==> src/rtl/i2c_arbiter_pkg.sv <==
// Shared types for the I2C requester arbiter: FSM states, latched command
// layout and read/write encoding.
package i2c_pkg;

  localparam logic RW_READ  = 1'b1;
  localparam logic RW_WRITE = 1'b0;

  typedef enum logic [2:0] {
    IDLE   = 3'd0,
    GRANT  = 3'd1,
    RUN    = 3'd2,
    FINISH = 3'd3,
    ABORT  = 3'd4
  } arb_state_e;

  typedef struct packed {
    logic [7:0] dev;
    logic [7:0] addr_h;
    logic [7:0] addr_l;
    logic       addr16;
    logic [7:0] len;
    logic       rw;
  } i2c_cmd_t;

endpackage

==> src/rtl/i2c_arbiter_if.sv <==
// Command/status bundle between the arbiter (master) and the shared I2C
// controller (slave).
interface i2c_arbiter_if;

  logic [7:0] i2c_device_addr;
  logic [7:0] i2c_word_addr_h;
  logic [7:0] i2c_word_addr_l;
  logic       i2c_num_word_addr;
  logic [7:0] i2c_num_data_w;
  logic [7:0] i2c_num_data_r;
  logic       i2c_wen;
  logic       i2c_ren;
  logic [7:0] i2c_wdata;
  logic       i2c_wvalid;
  logic       i2c_rvalid;
  logic       i2c_done;
  logic       i2c_error;
  logic [7:0] i2c_rdata;

  modport master (
    output i2c_device_addr, i2c_word_addr_h, i2c_word_addr_l, i2c_num_word_addr,
           i2c_num_data_w, i2c_num_data_r, i2c_wen, i2c_ren, i2c_wdata,
    input  i2c_wvalid, i2c_rvalid, i2c_done, i2c_error, i2c_rdata
  );

  modport slave (
    input  i2c_device_addr, i2c_word_addr_h, i2c_word_addr_l, i2c_num_word_addr,
           i2c_num_data_w, i2c_num_data_r, i2c_wen, i2c_ren, i2c_wdata,
    output i2c_wvalid, i2c_rvalid, i2c_done, i2c_error, i2c_rdata
  );

endinterface

==> src/rtl/i2c_arbiter_rr_select.sv <==
// Combinational round-robin picker: first set request at or after ptr,
// wrapping, as one-hot grant plus index.
module rr_select #(
  parameter int unsigned N = 4,
  localparam int unsigned IW = (N > 1) ? $clog2(N) : 1
) (
  input  logic [N-1:0]  req,
  input  logic [IW-1:0] ptr,
  output logic [N-1:0]  gnt,
  output logic [IW-1:0] idx,
  output logic          any
);

  always_comb begin
    int unsigned j;
    gnt = '0;
    idx = '0;
    any = 1'b0;
    j   = 0;
    for (int unsigned i = 0; i < N; i++) begin
      j = (32'(ptr) + i) % N;
      if (!any && req[j]) begin
        any    = 1'b1;
        gnt[j] = 1'b1;
        idx    = IW'(j);
      end
    end
  end

endmodule

==> src/rtl/i2c_arbiter.sv <==
// Round-robin sequencer sharing one I2C controller among NUM_REQ requesters,
// with a per-transaction watchdog.
module i2c_arbiter
  import i2c_pkg::*;
#(
  parameter int unsigned NUM_REQ        = 4,
  parameter int unsigned TIMEOUT_CYCLES = 2_000_000
) (
  input  logic                     clk,
  input  logic                     rst,
  input  logic [NUM_REQ-1:0]       req_valid,
  input  logic [NUM_REQ-1:0]       req_rw,
  input  logic [NUM_REQ-1:0][7:0]  req_dev,
  input  logic [NUM_REQ-1:0][15:0] req_addr,
  input  logic [NUM_REQ-1:0]       req_addr16,
  input  logic [NUM_REQ-1:0][7:0]  req_len,
  input  logic [NUM_REQ-1:0][7:0]  req_wdata,
  output logic [NUM_REQ-1:0]       req_grant,
  output logic [NUM_REQ-1:0]       req_wack,
  output logic [7:0]               req_rdata,
  output logic [NUM_REQ-1:0]       req_rvalid,
  output logic [NUM_REQ-1:0]       req_done,
  output logic [NUM_REQ-1:0]       req_error,
  i2c_arbiter_if.master            i2c
);

  localparam int unsigned IW   = $clog2(NUM_REQ);
  localparam int unsigned WD_W = (TIMEOUT_CYCLES > 0) ? $clog2(TIMEOUT_CYCLES + 1) : 1;

  arb_state_e         state_q, state_d;
  logic [IW-1:0]      owner_q, owner_d;
  logic [IW-1:0]      ptr_q, ptr_d;
  logic [NUM_REQ-1:0] grant_q, grant_d;
  i2c_cmd_t           cmd_q, cmd_d;
  logic [WD_W-1:0]    wd_q, wd_d;
  logic               err_q, err_d;
  logic [NUM_REQ-1:0] wack_q, wack_d;
  logic [NUM_REQ-1:0] rvalid_q, rvalid_d;
  logic [7:0]         rdata_q, rdata_d;

  logic [NUM_REQ-1:0] sel_gnt;
  logic [IW-1:0]      sel_idx;
  logic               sel_any;
  logic [WD_W:0]      wd_inc;
  logic               wd_expire;
  logic               run;

  rr_select #(.N(NUM_REQ)) u_rr_select (
    .req (req_valid),
    .ptr (ptr_q),
    .gnt (sel_gnt),
    .idx (sel_idx),
    .any (sel_any)
  );

  assign run = (state_q == RUN);

  // Expiry looks one count ahead so the enables are high for exactly
  // TIMEOUT_CYCLES cycles before ABORT.
  always_comb begin
    wd_inc    = {1'b0, wd_q} + 1'b1;
    wd_expire = (TIMEOUT_CYCLES != 0) && (wd_inc >= (WD_W + 1)'(TIMEOUT_CYCLES));
  end

  always_comb begin
    state_d  = state_q;
    owner_d  = owner_q;
    ptr_d    = ptr_q;
    grant_d  = grant_q;
    cmd_d    = cmd_q;
    wd_d     = wd_q;
    err_d    = err_q;
    wack_d   = (run && i2c.i2c_wvalid) ? grant_q : '0;
    rvalid_d = (run && i2c.i2c_rvalid) ? grant_q : '0;
    rdata_d  = (run && i2c.i2c_rvalid) ? i2c.i2c_rdata : rdata_q;
    unique case (state_q)
      IDLE: begin
        if (sel_any) begin
          grant_d = sel_gnt;
          owner_d = sel_idx;
          state_d = GRANT;
        end
      end
      GRANT: begin
        cmd_d.dev    = req_dev[owner_q];
        cmd_d.addr_h = req_addr[owner_q][15:8];
        cmd_d.addr_l = req_addr[owner_q][7:0];
        cmd_d.addr16 = req_addr16[owner_q];
        cmd_d.len    = req_len[owner_q];
        cmd_d.rw     = req_rw[owner_q];
        wd_d         = '0;
        state_d      = RUN;
      end
      RUN: begin
        wd_d = wd_inc[WD_W] ? wd_q : wd_inc[WD_W-1:0];
        if (i2c.i2c_done || i2c.i2c_error) begin
          err_d   = i2c.i2c_error;
          state_d = FINISH;
        end else if (wd_expire) begin
          state_d = ABORT;
        end
      end
      FINISH, ABORT: begin
        ptr_d   = (owner_q == IW'(NUM_REQ - 1)) ? '0 : owner_q + 1'b1;
        grant_d = '0;
        state_d = IDLE;
      end
      default: state_d = IDLE;
    endcase
  end

  always_ff @(posedge clk or posedge rst) begin
    if (rst) begin
      state_q  <= IDLE;
      owner_q  <= '0;
      ptr_q    <= '0;
      grant_q  <= '0;
      cmd_q    <= '0;
      wd_q     <= '0;
      err_q    <= 1'b0;
      wack_q   <= '0;
      rvalid_q <= '0;
      rdata_q  <= '0;
    end else begin
      state_q  <= state_d;
      owner_q  <= owner_d;
      ptr_q    <= ptr_d;
      grant_q  <= grant_d;
      cmd_q    <= cmd_d;
      wd_q     <= wd_d;
      err_q    <= err_d;
      wack_q   <= wack_d;
      rvalid_q <= rvalid_d;
      rdata_q  <= rdata_d;
    end
  end

  always_comb begin
    req_done  = '0;
    req_error = '0;
    if (state_q == FINISH) begin
      req_done  = grant_q;
      req_error = err_q ? grant_q : '0;
    end else if (state_q == ABORT) begin
      req_done  = grant_q;
      req_error = grant_q;
    end
  end

  assign req_grant  = grant_q;
  assign req_wack   = wack_q;
  assign req_rvalid = rvalid_q;
  assign req_rdata  = rdata_q;

  assign i2c.i2c_device_addr   = cmd_q.dev;
  assign i2c.i2c_word_addr_h   = cmd_q.addr_h;
  assign i2c.i2c_word_addr_l   = cmd_q.addr_l;
  assign i2c.i2c_num_word_addr = cmd_q.addr16;
  assign i2c.i2c_num_data_w    = (cmd_q.rw == RW_WRITE) ? cmd_q.len : '0;
  assign i2c.i2c_num_data_r    = (cmd_q.rw == RW_READ) ? cmd_q.len : '0;
  assign i2c.i2c_wen           = run && (cmd_q.rw == RW_WRITE);
  assign i2c.i2c_ren           = run && (cmd_q.rw == RW_READ);
  assign i2c.i2c_wdata         = run ? req_wdata[owner_q] : '0;

endmodule

==> src/flat_wrapper.sv <==
// flat-port wrapper written by rule: the top's interface ports become plain ports
module i2c_arbiter_flat import i2c_pkg::*;
#(
  parameter int unsigned NUM_REQ        = 4,
  parameter int unsigned TIMEOUT_CYCLES = 2_000_000
)
  (clk, rst, req_valid, req_rw, req_dev, req_addr, req_addr16, req_len, req_wdata, req_grant, req_wack, req_rdata, req_rvalid, req_done, req_error, i2c_i2c_device_addr, i2c_i2c_word_addr_h, i2c_i2c_word_addr_l, i2c_i2c_num_word_addr, i2c_i2c_num_data_w, i2c_i2c_num_data_r, i2c_i2c_wen, i2c_i2c_ren, i2c_i2c_wdata, i2c_i2c_wvalid, i2c_i2c_rvalid, i2c_i2c_done, i2c_i2c_error, i2c_i2c_rdata);
  i2c_arbiter_if i2c_i ();
  input  logic clk;
  input  logic rst;
  input  logic [NUM_REQ-1:0] req_valid;
  input  logic [NUM_REQ-1:0] req_rw;
  input  logic [NUM_REQ-1:0][7:0] req_dev;
  input  logic [NUM_REQ-1:0][15:0] req_addr;
  input  logic [NUM_REQ-1:0] req_addr16;
  input  logic [NUM_REQ-1:0][7:0] req_len;
  input  logic [NUM_REQ-1:0][7:0] req_wdata;
  output logic [NUM_REQ-1:0] req_grant;
  output logic [NUM_REQ-1:0] req_wack;
  output logic [7:0] req_rdata;
  output logic [NUM_REQ-1:0] req_rvalid;
  output logic [NUM_REQ-1:0] req_done;
  output logic [NUM_REQ-1:0] req_error;
  output wire logic [$bits(i2c_i.i2c_device_addr)-1:0] i2c_i2c_device_addr;
  output wire logic [$bits(i2c_i.i2c_word_addr_h)-1:0] i2c_i2c_word_addr_h;
  output wire logic [$bits(i2c_i.i2c_word_addr_l)-1:0] i2c_i2c_word_addr_l;
  output wire logic [$bits(i2c_i.i2c_num_word_addr)-1:0] i2c_i2c_num_word_addr;
  output wire logic [$bits(i2c_i.i2c_num_data_w)-1:0] i2c_i2c_num_data_w;
  output wire logic [$bits(i2c_i.i2c_num_data_r)-1:0] i2c_i2c_num_data_r;
  output wire logic [$bits(i2c_i.i2c_wen)-1:0] i2c_i2c_wen;
  output wire logic [$bits(i2c_i.i2c_ren)-1:0] i2c_i2c_ren;
  output wire logic [$bits(i2c_i.i2c_wdata)-1:0] i2c_i2c_wdata;
  input wire logic [$bits(i2c_i.i2c_wvalid)-1:0] i2c_i2c_wvalid;
  input wire logic [$bits(i2c_i.i2c_rvalid)-1:0] i2c_i2c_rvalid;
  input wire logic [$bits(i2c_i.i2c_done)-1:0] i2c_i2c_done;
  input wire logic [$bits(i2c_i.i2c_error)-1:0] i2c_i2c_error;
  input wire logic [$bits(i2c_i.i2c_rdata)-1:0] i2c_i2c_rdata;
  assign i2c_i2c_device_addr = i2c_i.i2c_device_addr;
  assign i2c_i2c_word_addr_h = i2c_i.i2c_word_addr_h;
  assign i2c_i2c_word_addr_l = i2c_i.i2c_word_addr_l;
  assign i2c_i2c_num_word_addr = i2c_i.i2c_num_word_addr;
  assign i2c_i2c_num_data_w = i2c_i.i2c_num_data_w;
  assign i2c_i2c_num_data_r = i2c_i.i2c_num_data_r;
  assign i2c_i2c_wen = i2c_i.i2c_wen;
  assign i2c_i2c_ren = i2c_i.i2c_ren;
  assign i2c_i2c_wdata = i2c_i.i2c_wdata;
  assign i2c_i.i2c_wvalid = i2c_i2c_wvalid;
  assign i2c_i.i2c_rvalid = i2c_i2c_rvalid;
  assign i2c_i.i2c_done = i2c_i2c_done;
  assign i2c_i.i2c_error = i2c_i2c_error;
  assign i2c_i.i2c_rdata = i2c_i2c_rdata;
  i2c_arbiter #(.NUM_REQ(NUM_REQ), .TIMEOUT_CYCLES(TIMEOUT_CYCLES)) u_core (.clk(clk), .rst(rst), .req_valid(req_valid), .req_rw(req_rw), .req_dev(req_dev), .req_addr(req_addr), .req_addr16(req_addr16), .req_len(req_len), .req_wdata(req_wdata), .req_grant(req_grant), .req_wack(req_wack), .req_rdata(req_rdata), .req_rvalid(req_rvalid), .req_done(req_done), .req_error(req_error), .i2c(i2c_i));
endmodule
==> config.mk <==
export PLATFORM = ihp-sg13g2
export DESIGN_NAME = i2c_arbiter_flat
export DESIGN_NICKNAME = d
export VERILOG_FILES = /design/src/rtl/i2c_arbiter_pkg.sv /design/src/rtl/i2c_arbiter_if.sv /design/src/rtl/i2c_arbiter_rr_select.sv /design/src/rtl/i2c_arbiter.sv /design/src/flat_wrapper.sv
export SDC_FILE = /design/constraint.sdc
export NUM_CORES = 1
export LEC_CHECK = 0
export ABC_CLOCK_PERIOD_IN_PS = 6200
export BUFFER_PORTS_ARGS = -buffer_cell sg13g2_buf_4
export CAP_MARGIN = 20
export CORE_MARGIN = 20
export CORE_UTILIZATION = 53
export DETAILED_ROUTE_END_ITERATION = 6
export PLACE_DENSITY = 0.89
export SYNTH_ARGS = -nofsm -noshare
export SYNTH_HDL_FRONTEND = slang
export SYNTH_HIERARCHICAL = 1
export SYNTH_SLANG_ARGS = --single-unit
export TNS_END_PERCENT = 100
==> constraint.sdc <==
create_clock -name clk -period 6.2 [get_ports clk]
set_clock_uncertainty 0.2 [all_clocks]
set_input_delay 1.24 -clock clk [delete_from_list [all_inputs] [get_ports clk]]
set_output_delay 1.24 -clock clk [all_outputs]
set_load 0.05 [all_outputs]
==> impl_metrics.json, run 1 <==
{
  "status": "finished, violations left",
  "violations": "max-fanout violations",
  "num_rows": 34,
  "insertion_delay_ns": 0.34,
  "seq_area_mm2": 0.00407,
  "antennaDiodeCount": 0,
  "cp-start-kind": "input pin",
  "leakagePower_nw": 371,
  "grt_use_total": 0.115,
  "cp_common_cell": "buf_4",
  "hp-class": "reg2reg",
  "clk_pin_slew_worst_paths_ns": 0.03,
  "r2r_cells": 7,
  "yosysWarnings": 5,
  "criticalPathCategory": "in2out",
  "overflow": 0,
  "start_util": 0.547,
  "die_x_um": 172,
  "critPathArrivalTime_ns": 1.71,
  "powerDensity_mw_per_mm2": 217,
  "die-area_mm2": 0.0296,
  "synth-simple-area-share": 0.129,
  "slew_violations": 0,
  "placed_cells": 701,
  "gp_congestion": 0.691,
  "hold_path_depth": 2,
  "coreArea_mm2": 0.0169,
  "nets": 906,
  "drive_gt1_frac": 0.397,
  "tritoncts": "built",
  "r2r-start": "u_core/owner_q[0]$_DFFE_PP0P_",
  "finalSetupViolations": 0,
  "cp.required_ns": 4.76,
  "drtIter0Drc": 210,
  "final_common_cell": "buf_4",
  "wl_per_cell_um": 34.7,
  "fin_crit_sh": 0.508,
  "finalNonFillerCells": 731,
  "grt_pass1_wl_um": 36400,
  "antenna_found_initial": 0,
  "crit_fanout": 1,
  "synth_comb_area_leader": "multiplexers",
  "postCtsSetupBuffers": 0,
  "syn-num-nets": 642,
  "post_cts_resized": 0,
  "fill_cells": 593,
  "critPathCaptureType": "output pin",
  "clock-sinks": 83,
  "cts_made_buffers": 17,
  "synth_cells": 456,
  "tapCellCount": 0,
  "cp_cell_sequence": "buf_4 > mux4_1 > and2_1 > buf_4",
  "final_cell_mix": "buf_4, dfrbpq_1, mux2_1",
  "synth_area_leader_cell": "dfrbpq_1",
  "grt_pass1_vias": 4724,
  "max_stage_delay_ns": 0.17,
  "multiInputGateArea_mm2": 0.00445,
  "reg2reg_slack_ns": 3.38,
  "worst_ir_drop_vdd_v": 0.00256,
  "placed_area_mm2": 0.0128,
  "port_buffers": 264,
  "synth_area_mm2": 0.00925,
  "hold_viol_final": 0,
  "max_slew_margin": 0.842,
  "viasPerCell": 6.12,
  "ys_top_cells_by_area": "dfrbpq_1, mux4_1, mux2_1",
  "fmax_mhz": 318,
  "wirelength_um": 25400,
  "synth_seq_cells": 83,
  "root_buffer": "buf_4",
  "route.vias.total": 4477,
  "hpwl_um": 22000,
  "maxCapViolCount": 0,
  "min_to": "u_core/wd_q[20]$_DFFE_PP0P_",
  "dieHeight_um": 172,
  "synth_cell_type_count": 33,
  "grt_setup_unrepaired": "no",
  "tns_ns": 0,
  "finish.instance_area_mm2": 0.0132,
  "ios": 265,
  "cts_max_level": 4,
  "fin_crit_ns": 3.15,
  "r2r-end": "u_core/i2c.i2c_word_addr_l[0]$_DFFE_PP0P_",
  "first_pass_iters": 4,
  "cp_slowest_cell": "mux4_1",
  "synth.top_cell.area_share": 0.440,
  "muxShareOfSynthArea": 0.261,
  "drc": 0,
  "area_growth_pct": 43.2,
  "hold_start": "u_core/wd_q[20]$_DFFE_PP0P_",
  "synthXorXnorAreaFrac": 0.0188,
  "clk_path_buf_depth": 2,
  "worst_pin_slew_ns": 0.397,
  "drv_fanout": 1,
  "grt_max_degree": 17,
  "synth_compound_area_frac": 0.0722,
  "drtAntennaViolNets": 0,
  "ys_seq_area_frac": 0.440,
  "syn_area_per_cell_um2": 20.3,
  "cts_hold_buffers": 0
}
==> how the worst max path moves through the flow <==
stage	startpoint	endpoint	slack (ns)	depth (start not counted)
2_1_floorplan	rst	u_core/cmd_q[0]$_DFFE_PP0P_	3.11	1
3_3_place_gp	req_wdata[22]	i2c_i2c_wdata[6]	3.05	4
3_5_place_dp	req_wdata[21]	i2c_i2c_wdata[5]	3.05	4
4_1_cts	req_wdata[21]	i2c_i2c_wdata[5]	3.05	4
5_1_grt	u_core/state_q[1]$_DFFE_PP0P_	i2c_i2c_wdata[6]	2.99	5
6_report	req_wdata[21]	i2c_i2c_wdata[5]	3.05	4
==> critical path, delay by kind of cell <==
kind	cells	cell delay, ns
buffers and inverters	2	0.20
and+or+nand+nor	1	0.10
muxes	1	0.17
==> flip-flops by register name, summed over array words and instances (netlist names) <==
name / flops
u_core/cmd_q: 9
u_core/req_wack: 4
u_core/i2c.i2c_device_addr: 8
u_core/req_rdata: 8
u_core/owner_q: 2
u_core/wd_q: 21
u_core/ptr_q: 2
u_core/i2c.i2c_word_addr_l: 8
u_core/i2c.i2c_num_word_addr: 1
u_core/err_q: 1
u_core/req_rvalid: 4
u_core/state_q: 3
u_core/req_grant: 4
u_core/i2c.i2c_word_addr_h: 8
==> area by class of cell <==
class                   instances  area share
flip-flops and latches         83       0.307
inverters                      22     0.00932
multi-input cells             290       0.336
clock buffers                  17      0.0296
repair buffers                306       0.312
clock inverters                13     0.00535
==> synthesized netlist by cell type <==
library cell  number
nor2b_1           16
nor3_2             3
or2_2              1
nor3_1             7
xor2_1             7
or4_1              2
a21oi_1           13
nand2b_1           2
inv_2              2
inv_1             20
buf_1             36
nor4_2             3
mux4_1            42
and3_1             4
and2_1            28
buf_2             13
nand4_1           12
nand2_1           15
a21o_1             6
or2_1              2
buf_4              6
mux2_1            45
buf_8              6
a221oi_1           2
dfrbpq_1          83
nor2_1            14
or3_1              2
o21ai_1           37
and4_1             1
nor4_1             3
nand3_1            8
a22oi_1           10
xnor2_1            5
==> routing by layer <==
metal,routed length [um],track usage,part of all wire
Metal4,833,0.00561,0.033
Metal3,12500,0.198,0.49
Metal5,13,0,0.00051
Metal2,12000,0.262,0.47
==> power breakdown <==
group / internal, mW / switching (mW) / total [mW]
sequential: 0.984 / 0.0950 / 1.08
combinational: 0.718 / 0.741 / 1.46
clock: 0.201 / 0.139 / 0.340
==> kinds of logic (layout without fill, tap and decap cells) <==
logic type,Yosys count,count (layout)
and+or+nand+nor,123,123
AOI/OAI and AO/OA,68,68
muxes,87,87
buffers and inverters,83,358
DFF,83,83
xor gates and xnor gates,12,12
==> metrics by stage <==
stage                util  hold WS [ns]  power [mW]  worst slack [ns]
detailed placement  0.756        0.0873        2.55              3.05
global placement    0.756        0.0736        2.51              3.05
global route        0.783         0.121        2.98              2.99
finish              0.783        0.0937        2.88              3.05
floorplan               -        0.0618        2.13              3.11
CTS                 0.783        0.0972        2.89              3.05
Note: power is estimated with default switching activity, not from simulation.
==> inputs of run 2 (changes only) <==
- ABC_CLOCK_PERIOD_IN_PS: 6200 -> 2500
- CORE_UTILIZATION: 53 -> 44
- PLACE_DENSITY: 0.89 -> 0.79
- clock period: 6.2 -> 2.5 ns (I/O delays scaled with it)
==> impl_metrics.json, run 2 (synthesized netlist as in run 1, its figures left out) <==
{
  "status": "finished, violations left",
  "violations": "max-fanout violations",
  "powerDensity_mw_per_mm2": 565,
  "hold_viol_final": 0,
  "clk_pin_slew_worst_paths_ns": 0.03,
  "die-area_mm2": 0.0342,
  "ios": 265,
  "drtIter0Drc": 236,
  "coreArea_mm2": 0.0202,
  "clock-sinks": 83,
  "max_slew_margin": 0.838,
  "pwr-share-clk": 0.183,
  "gp_congestion": 0.700,
  "reg.largest.list": "u_core/wd_q: 21 flops, u_core/cmd_q: 9 flops",
  "root_buffer": "buf_8",
  "cp_num_buf_inv": 2,
  "viasPerCell": 5.94,
  "maxCapViolCount": 0,
  "cts_max_level": 4,
  "critPathCaptureType": "output pin",
  "first_pass_iters": 4,
  "leakagePower_nw": 554,
  "overflow": 0,
  "critPathArrivalTime_ns": 1.54,
  "slew_violations": 0,
  "num_rows": 37,
  "drv_fanout": 1,
  "grt_max_degree": 17,
  "hp-class": "reg2reg",
  "antenna_found_initial": 0,
  "grt_pass1_wl_um": 38900,
  "r2r-start": "u_core/state_q[1]$_DFFE_PP0P_",
  "drtAntennaViolNets": 0,
  "post_cts_resized": 0,
  "wl_per_cell_um": 36.2,
  "cts_made_buffers": 17,
  "placed_area_mm2": 0.0128,
  "grt_pass1_vias": 4831,
  "cp_top_family": "simple AND/OR/NAND/NOR gates",
  "power_frac_comb": 0.470,
  "final_common_cell": "buf_4",
  "cts_hold_buffers": 0,
  "power.switching_mw": 2.50,
  "cp-start-kind": "flop",
  "fmax_mhz": 447,
  "antennaDiodeCount": 0,
  "grt_setup_unrepaired": "no",
  "postCtsSetupBuffers": 0,
  "area_growth_pct": 47.6,
  "drive_gt1_frac": 0.401,
  "grt_use_total": 0.107,
  "startpoint": "u_core/state_q[1]$_DFFE_PP0P_",
  "worst_pin_slew_ns": 0.407,
  "nets": 911,
  "fill_cells": 889,
  "tns_ns": 0,
  "finalSetupViolations": 0,
  "multiInputGateArea_mm2": 0.00445,
  "cp_common_cell": "and2_1",
  "p_seq_frac": 0.348,
  "dieHeight_um": 185,
  "finish.instance_area_mm2": 0.0136,
  "tapCellCount": 0,
  "p_int_mw": 5.21,
  "cp_slowest_cell": "nor2b_1",
  "start_util": 0.458,
  "regMostFlops": "u_core/wd_q",
  "hold_start": "u_core/ptr_q[0]$_DFFE_PP0P_",
  "worst_ir_drop_vdd_v": 0.00654,
  "tritoncts": "built",
  "drc": 0,
  "wirelength_um": 26700,
  "fin_crit_ns": 2.24,
  "insertion_delay_ns": 0.30,
  "seq_area_mm2": 0.00407,
  "cp_cell_sequence": "nor2b_1 > and2_1 > buf_1 > and2_1 > buf_4",
  "hpwl_um": 23100,
  "final_cell_mix": "buf_4, dfrbpq_1, mux2_1",
  "switching_share": 0.324,
  "fin_crit_sh": 0.894,
  "largest_reg_flops": 21,
  "criticalPathCategory": "reg2out",
  "clk_path_buf_depth": 2,
  "cp.required_ns": 1.80,
  "max_stage_delay_ns": 0.29,
  "route.vias.total": 4372,
  "die_x_um": 185,
  "port_buffers": 264,
  "crit_fanout": 8
}
==> run 2: final cells by class <==
type | count | area share
Clock inverter | 13 | 0.00519
Clock buffer | 17 | 0.0549
Inverter | 22 | 0.00904
Sequential cell | 83 | 0.298
Multi-Input combinational cell | 290 | 0.326
Timing Repair Buffer | 311 | 0.307
==> run 2: worst min-delay path, cell delays in order, from the launching register on <==
cell and delay (ns):
dfrbpq_1 0.17, nand2_1 0.04, o21ai_1 0.04
==> run 2: worst paths after layout <==
check                                                                  to  slack (ns)  cells past startpoint
worst max register to register            u_core/req_rdata[0]$_DFFE_PP0P_        0.66                      6
worst min-delay path                          u_core/ptr_q[0]$_DFFE_PP0P_        0.09                      2
max in group asynchronous                    u_core/req_wack[0]$_DFF_PP0_        1.19                      5
min in group asynchronous       u_core/i2c.i2c_word_addr_h[2]$_DFFE_PP0P_        0.37                      2
worst min register to register                u_core/ptr_q[0]$_DFFE_PP0P_        0.09                      2
worst max-delay path                                     i2c_i2c_wdata[7]        0.26                      5
==> run 2: per-stage QoR <==
stage | setup WS (ns) | hold WS, ns | utilization | power [mW] | cells
after floorplan | 0.154 | 0.0618 | - | 5.29 | 456
after global placement | 0.651 | 0.0707 | 0.635 | 6.24 | 706
after detailed placement | 0.588 | 0.0753 | 0.635 | 6.33 | 706
after global routing | 0.111 | 0.0939 | 0.675 | 8.01 | 736
after CTS | 0.252 | 0.0865 | 0.675 | 7.74 | 736
final | 0.264 | 0.0889 | 0.675 | 7.71 | 736
==> run 2: per-layer routing <==
layer	up-vias	global-route usage	wire (um)
Metal3	74	0.190	13700
Metal4	4	0.00106	443
Metal1	2295	-	-
Metal5	-	0	17
Metal2	1999	0.240	12500
==> run 2: power groups by stage <==
stage / Clock, mW / Combinational (mW) / Sequential [mW]
floorplan: 0 / 2.54 / 2.75
global placement: 0 / 3.55 / 2.69
detailed placement: 0 / 3.64 / 2.69
CTS: 1.43 / 3.63 / 2.69
global route: 1.49 / 3.80 / 2.73
finish: 1.41 / 3.62 / 2.68
==> inputs of run 3 (changes only) <==
- PLACE_DENSITY: 0.79 -> 0.82
==> impl_metrics.json, run 3 (synthesized netlist as in run 1, its figures left out) <==
{
  "fill_cells": 889,
  "gp_congestion": 0.702,
  "viasPerCell": 6.10,
  "fin_ws_ns": 0.330,
  "dieHeight_um": 185,
  "cp-start-kind": "flop",
  "slew_violations": 0,
  "wl_metal3_um": 13900,
  "worst_pin_slew_ns": 0.401,
  "first_pass_iters": 4,
  "reg.largest.list": "u_core/wd_q: 21 flops, u_core/cmd_q: 9 flops",
  "drc": 0,
  "clk_path_buf_depth": 2,
  "antennaDiodeCount": 0,
  "ios": 265,
  "finish.instance_area_mm2": 0.0136,
  "largest_reg_flops": 21,
  "grt_pass1_wl_um": 39300,
  "clk_pin_slew_worst_paths_ns": 0.03,
  "die_x_um": 185,
  "root_buffer": "buf_8",
  "switching_share": 0.324,
  "cts_made_buffers": 17,
  "drtAntennaViolNets": 0,
  "tns_ns": 0,
  "fmax_mhz": 461,
  "num_rows": 37,
  "critPathCaptureType": "output pin",
  "maxCapViolCount": 0,
  "wl_per_cell_um": 36.4,
  "grt_pass1_vias": 4938,
  "tritoncts": "built",
  "post_cts_resized": 0,
  "drive_gt1_frac": 0.397,
  "r2r-start": "u_core/state_q[1]$_DFFE_PP0P_",
  "drv_fanout": 1,
  "hold_start": "u_core/wd_q[20]$_DFFE_PP0P_",
  "p_int_mw": 5.21,
  "antenna_found_initial": 0,
  "coreArea_mm2": 0.0202,
  "cp.required_ns": 1.80,
  "hpwl_um": 23200,
  "finalSetupViolations": 0,
  "r2r_cells": 6,
  "p_seq_frac": 0.348,
  "overflow": 0,
  "grt_setup_unrepaired": "no",
  "hold_viol_final": 0,
  "start_util": 0.458,
  "min_to": "u_core/wd_q[20]$_DFFE_PP0P_",
  "max_slew_margin": 0.840,
  "tapCellCount": 0,
  "pwr-share-clk": 0.181,
  "routed-wl-metal4_um": 585,
  "route.vias.total": 4481,
  "p_total_mw": 7.70,
  "highest_layer": "Metal4",
  "final_common_cell": "buf_4",
  "r2r-end": "u_core/req_rdata[2]$_DFFE_PP0P_",
  "clock-sinks": 83,
  "status": "finished, violations left",
  "nets": 910,
  "crit_fanout": 8,
  "grt_use_total": 0.106,
  "reg2reg_slack_ns": 0.65,
  "area_growth_pct": 47.4,
  "postCtsSetupBuffers": 0,
  "worst_ir_drop_vdd_v": 0.00580,
  "powerDensity_mw_per_mm2": 565,
  "fin_crit_ns": 2.17,
  "leakagePower_nw": 553,
  "violations": "max-fanout violations",
  "port_buffers": 264,
  "final_cell_mix": "buf_4, dfrbpq_1, mux2_1",
  "final_util": 0.675,
  "wirelength_um": 26800,
  "die-area_mm2": 0.0342,
  "grt_max_degree": 17,
  "hp-class": "reg2reg",
  "criticalPathCategory": "reg2out",
  "insertion_delay_ns": 0.30,
  "drtIter0Drc": 234,
  "critPathArrivalTime_ns": 1.47,
  "regMostFlops": "u_core/wd_q",
  "drt-metal2-wl_um": 12200,
  "power_frac_comb": 0.470,
  "pre_cts_ws_ns": 0.631,
  "cts_max_level": 4,
  "fin_crit_sh": 0.868,
  "cts_hold_buffers": 0,
  "power.switching_mw": 2.50,
  "placed_area_mm2": 0.0128,
  "hold_path_depth": 2
}
## run 3: cell count changes in the layout (fill, tap and decap cells not counted)
cell / previous run / this run
buf_1: 42 / 44
buf_2: 4 / 1
## run 3: through the flow
stage | hold WS, ns | instances
finish | 0.0988 | 735
global placement | 0.0830 | 705
global route | 0.103 | 735
detailed placement | 0.0854 | 705
CTS | 0.0932 | 735
floorplan | 0.0618 | 456
## run 3: area by class of cell
| class | count | area [um2] | area share |
|---|---|---|---|
| repair buffers | 310 | 4170 | 0.306 |
| clock buffers | 17 | 749 | 0.0550 |
| clock inverters | 13 | 70.8 | 0.00519 |
| flip-flops and latches | 83 | 4070 | 0.298 |
| multi-input cells | 290 | 4450 | 0.326 |
| inverters | 22 | 123 | 0.00905 |
## run 3: how the worst max path moves through the flow
stage	to	start	cells past startpoint
after global placement	i2c_i2c_wdata[7]	u_core/state_q[1]$_DFFE_PP0P_	5
after detailed placement	i2c_i2c_wdata[0]	u_core/state_q[1]$_DFFE_PP0P_	5
after global routing	i2c_i2c_wdata[2]	u_core/state_q[1]$_DFFE_PP0P_	5
after floorplan	u_core/cmd_q[0]$_DFFE_PP0P_	rst	1
after CTS	i2c_i2c_wdata[0]	u_core/state_q[1]$_DFFE_PP0P_	5
final	i2c_i2c_wdata[7]	u_core/state_q[1]$_DFFE_PP0P_	5
## run 3: power by group through the flow
stage / Combinational (mW) / Sequential (mW) / Clock, mW
floorplan: 2.54 / 2.75 / 0
global placement: 3.57 / 2.68 / 0
detailed placement: 3.65 / 2.69 / 0
CTS: 3.64 / 2.69 / 1.41
global route: 3.80 / 2.73 / 1.47
finish: 3.62 / 2.68 / 1.40
## run 3: critical path: stages, from the launching register on
cell and delay [ns]:
dfrbpq_1 0.25, nor2b_1 0.27, and2_1 0.23, buf_1 0.17
and2_1 0.12, buf_4 0.13
## run 3: metal layers
| metal | track usage | up-vias |
|---|---|---|
| Metal1 | - | 2293 |
| Metal2 | 0.232 | 2079 |
| Metal3 | 0.195 | 109 |
| Metal4 | 0.00159 | 0 |
| Metal5 | 0 | - |
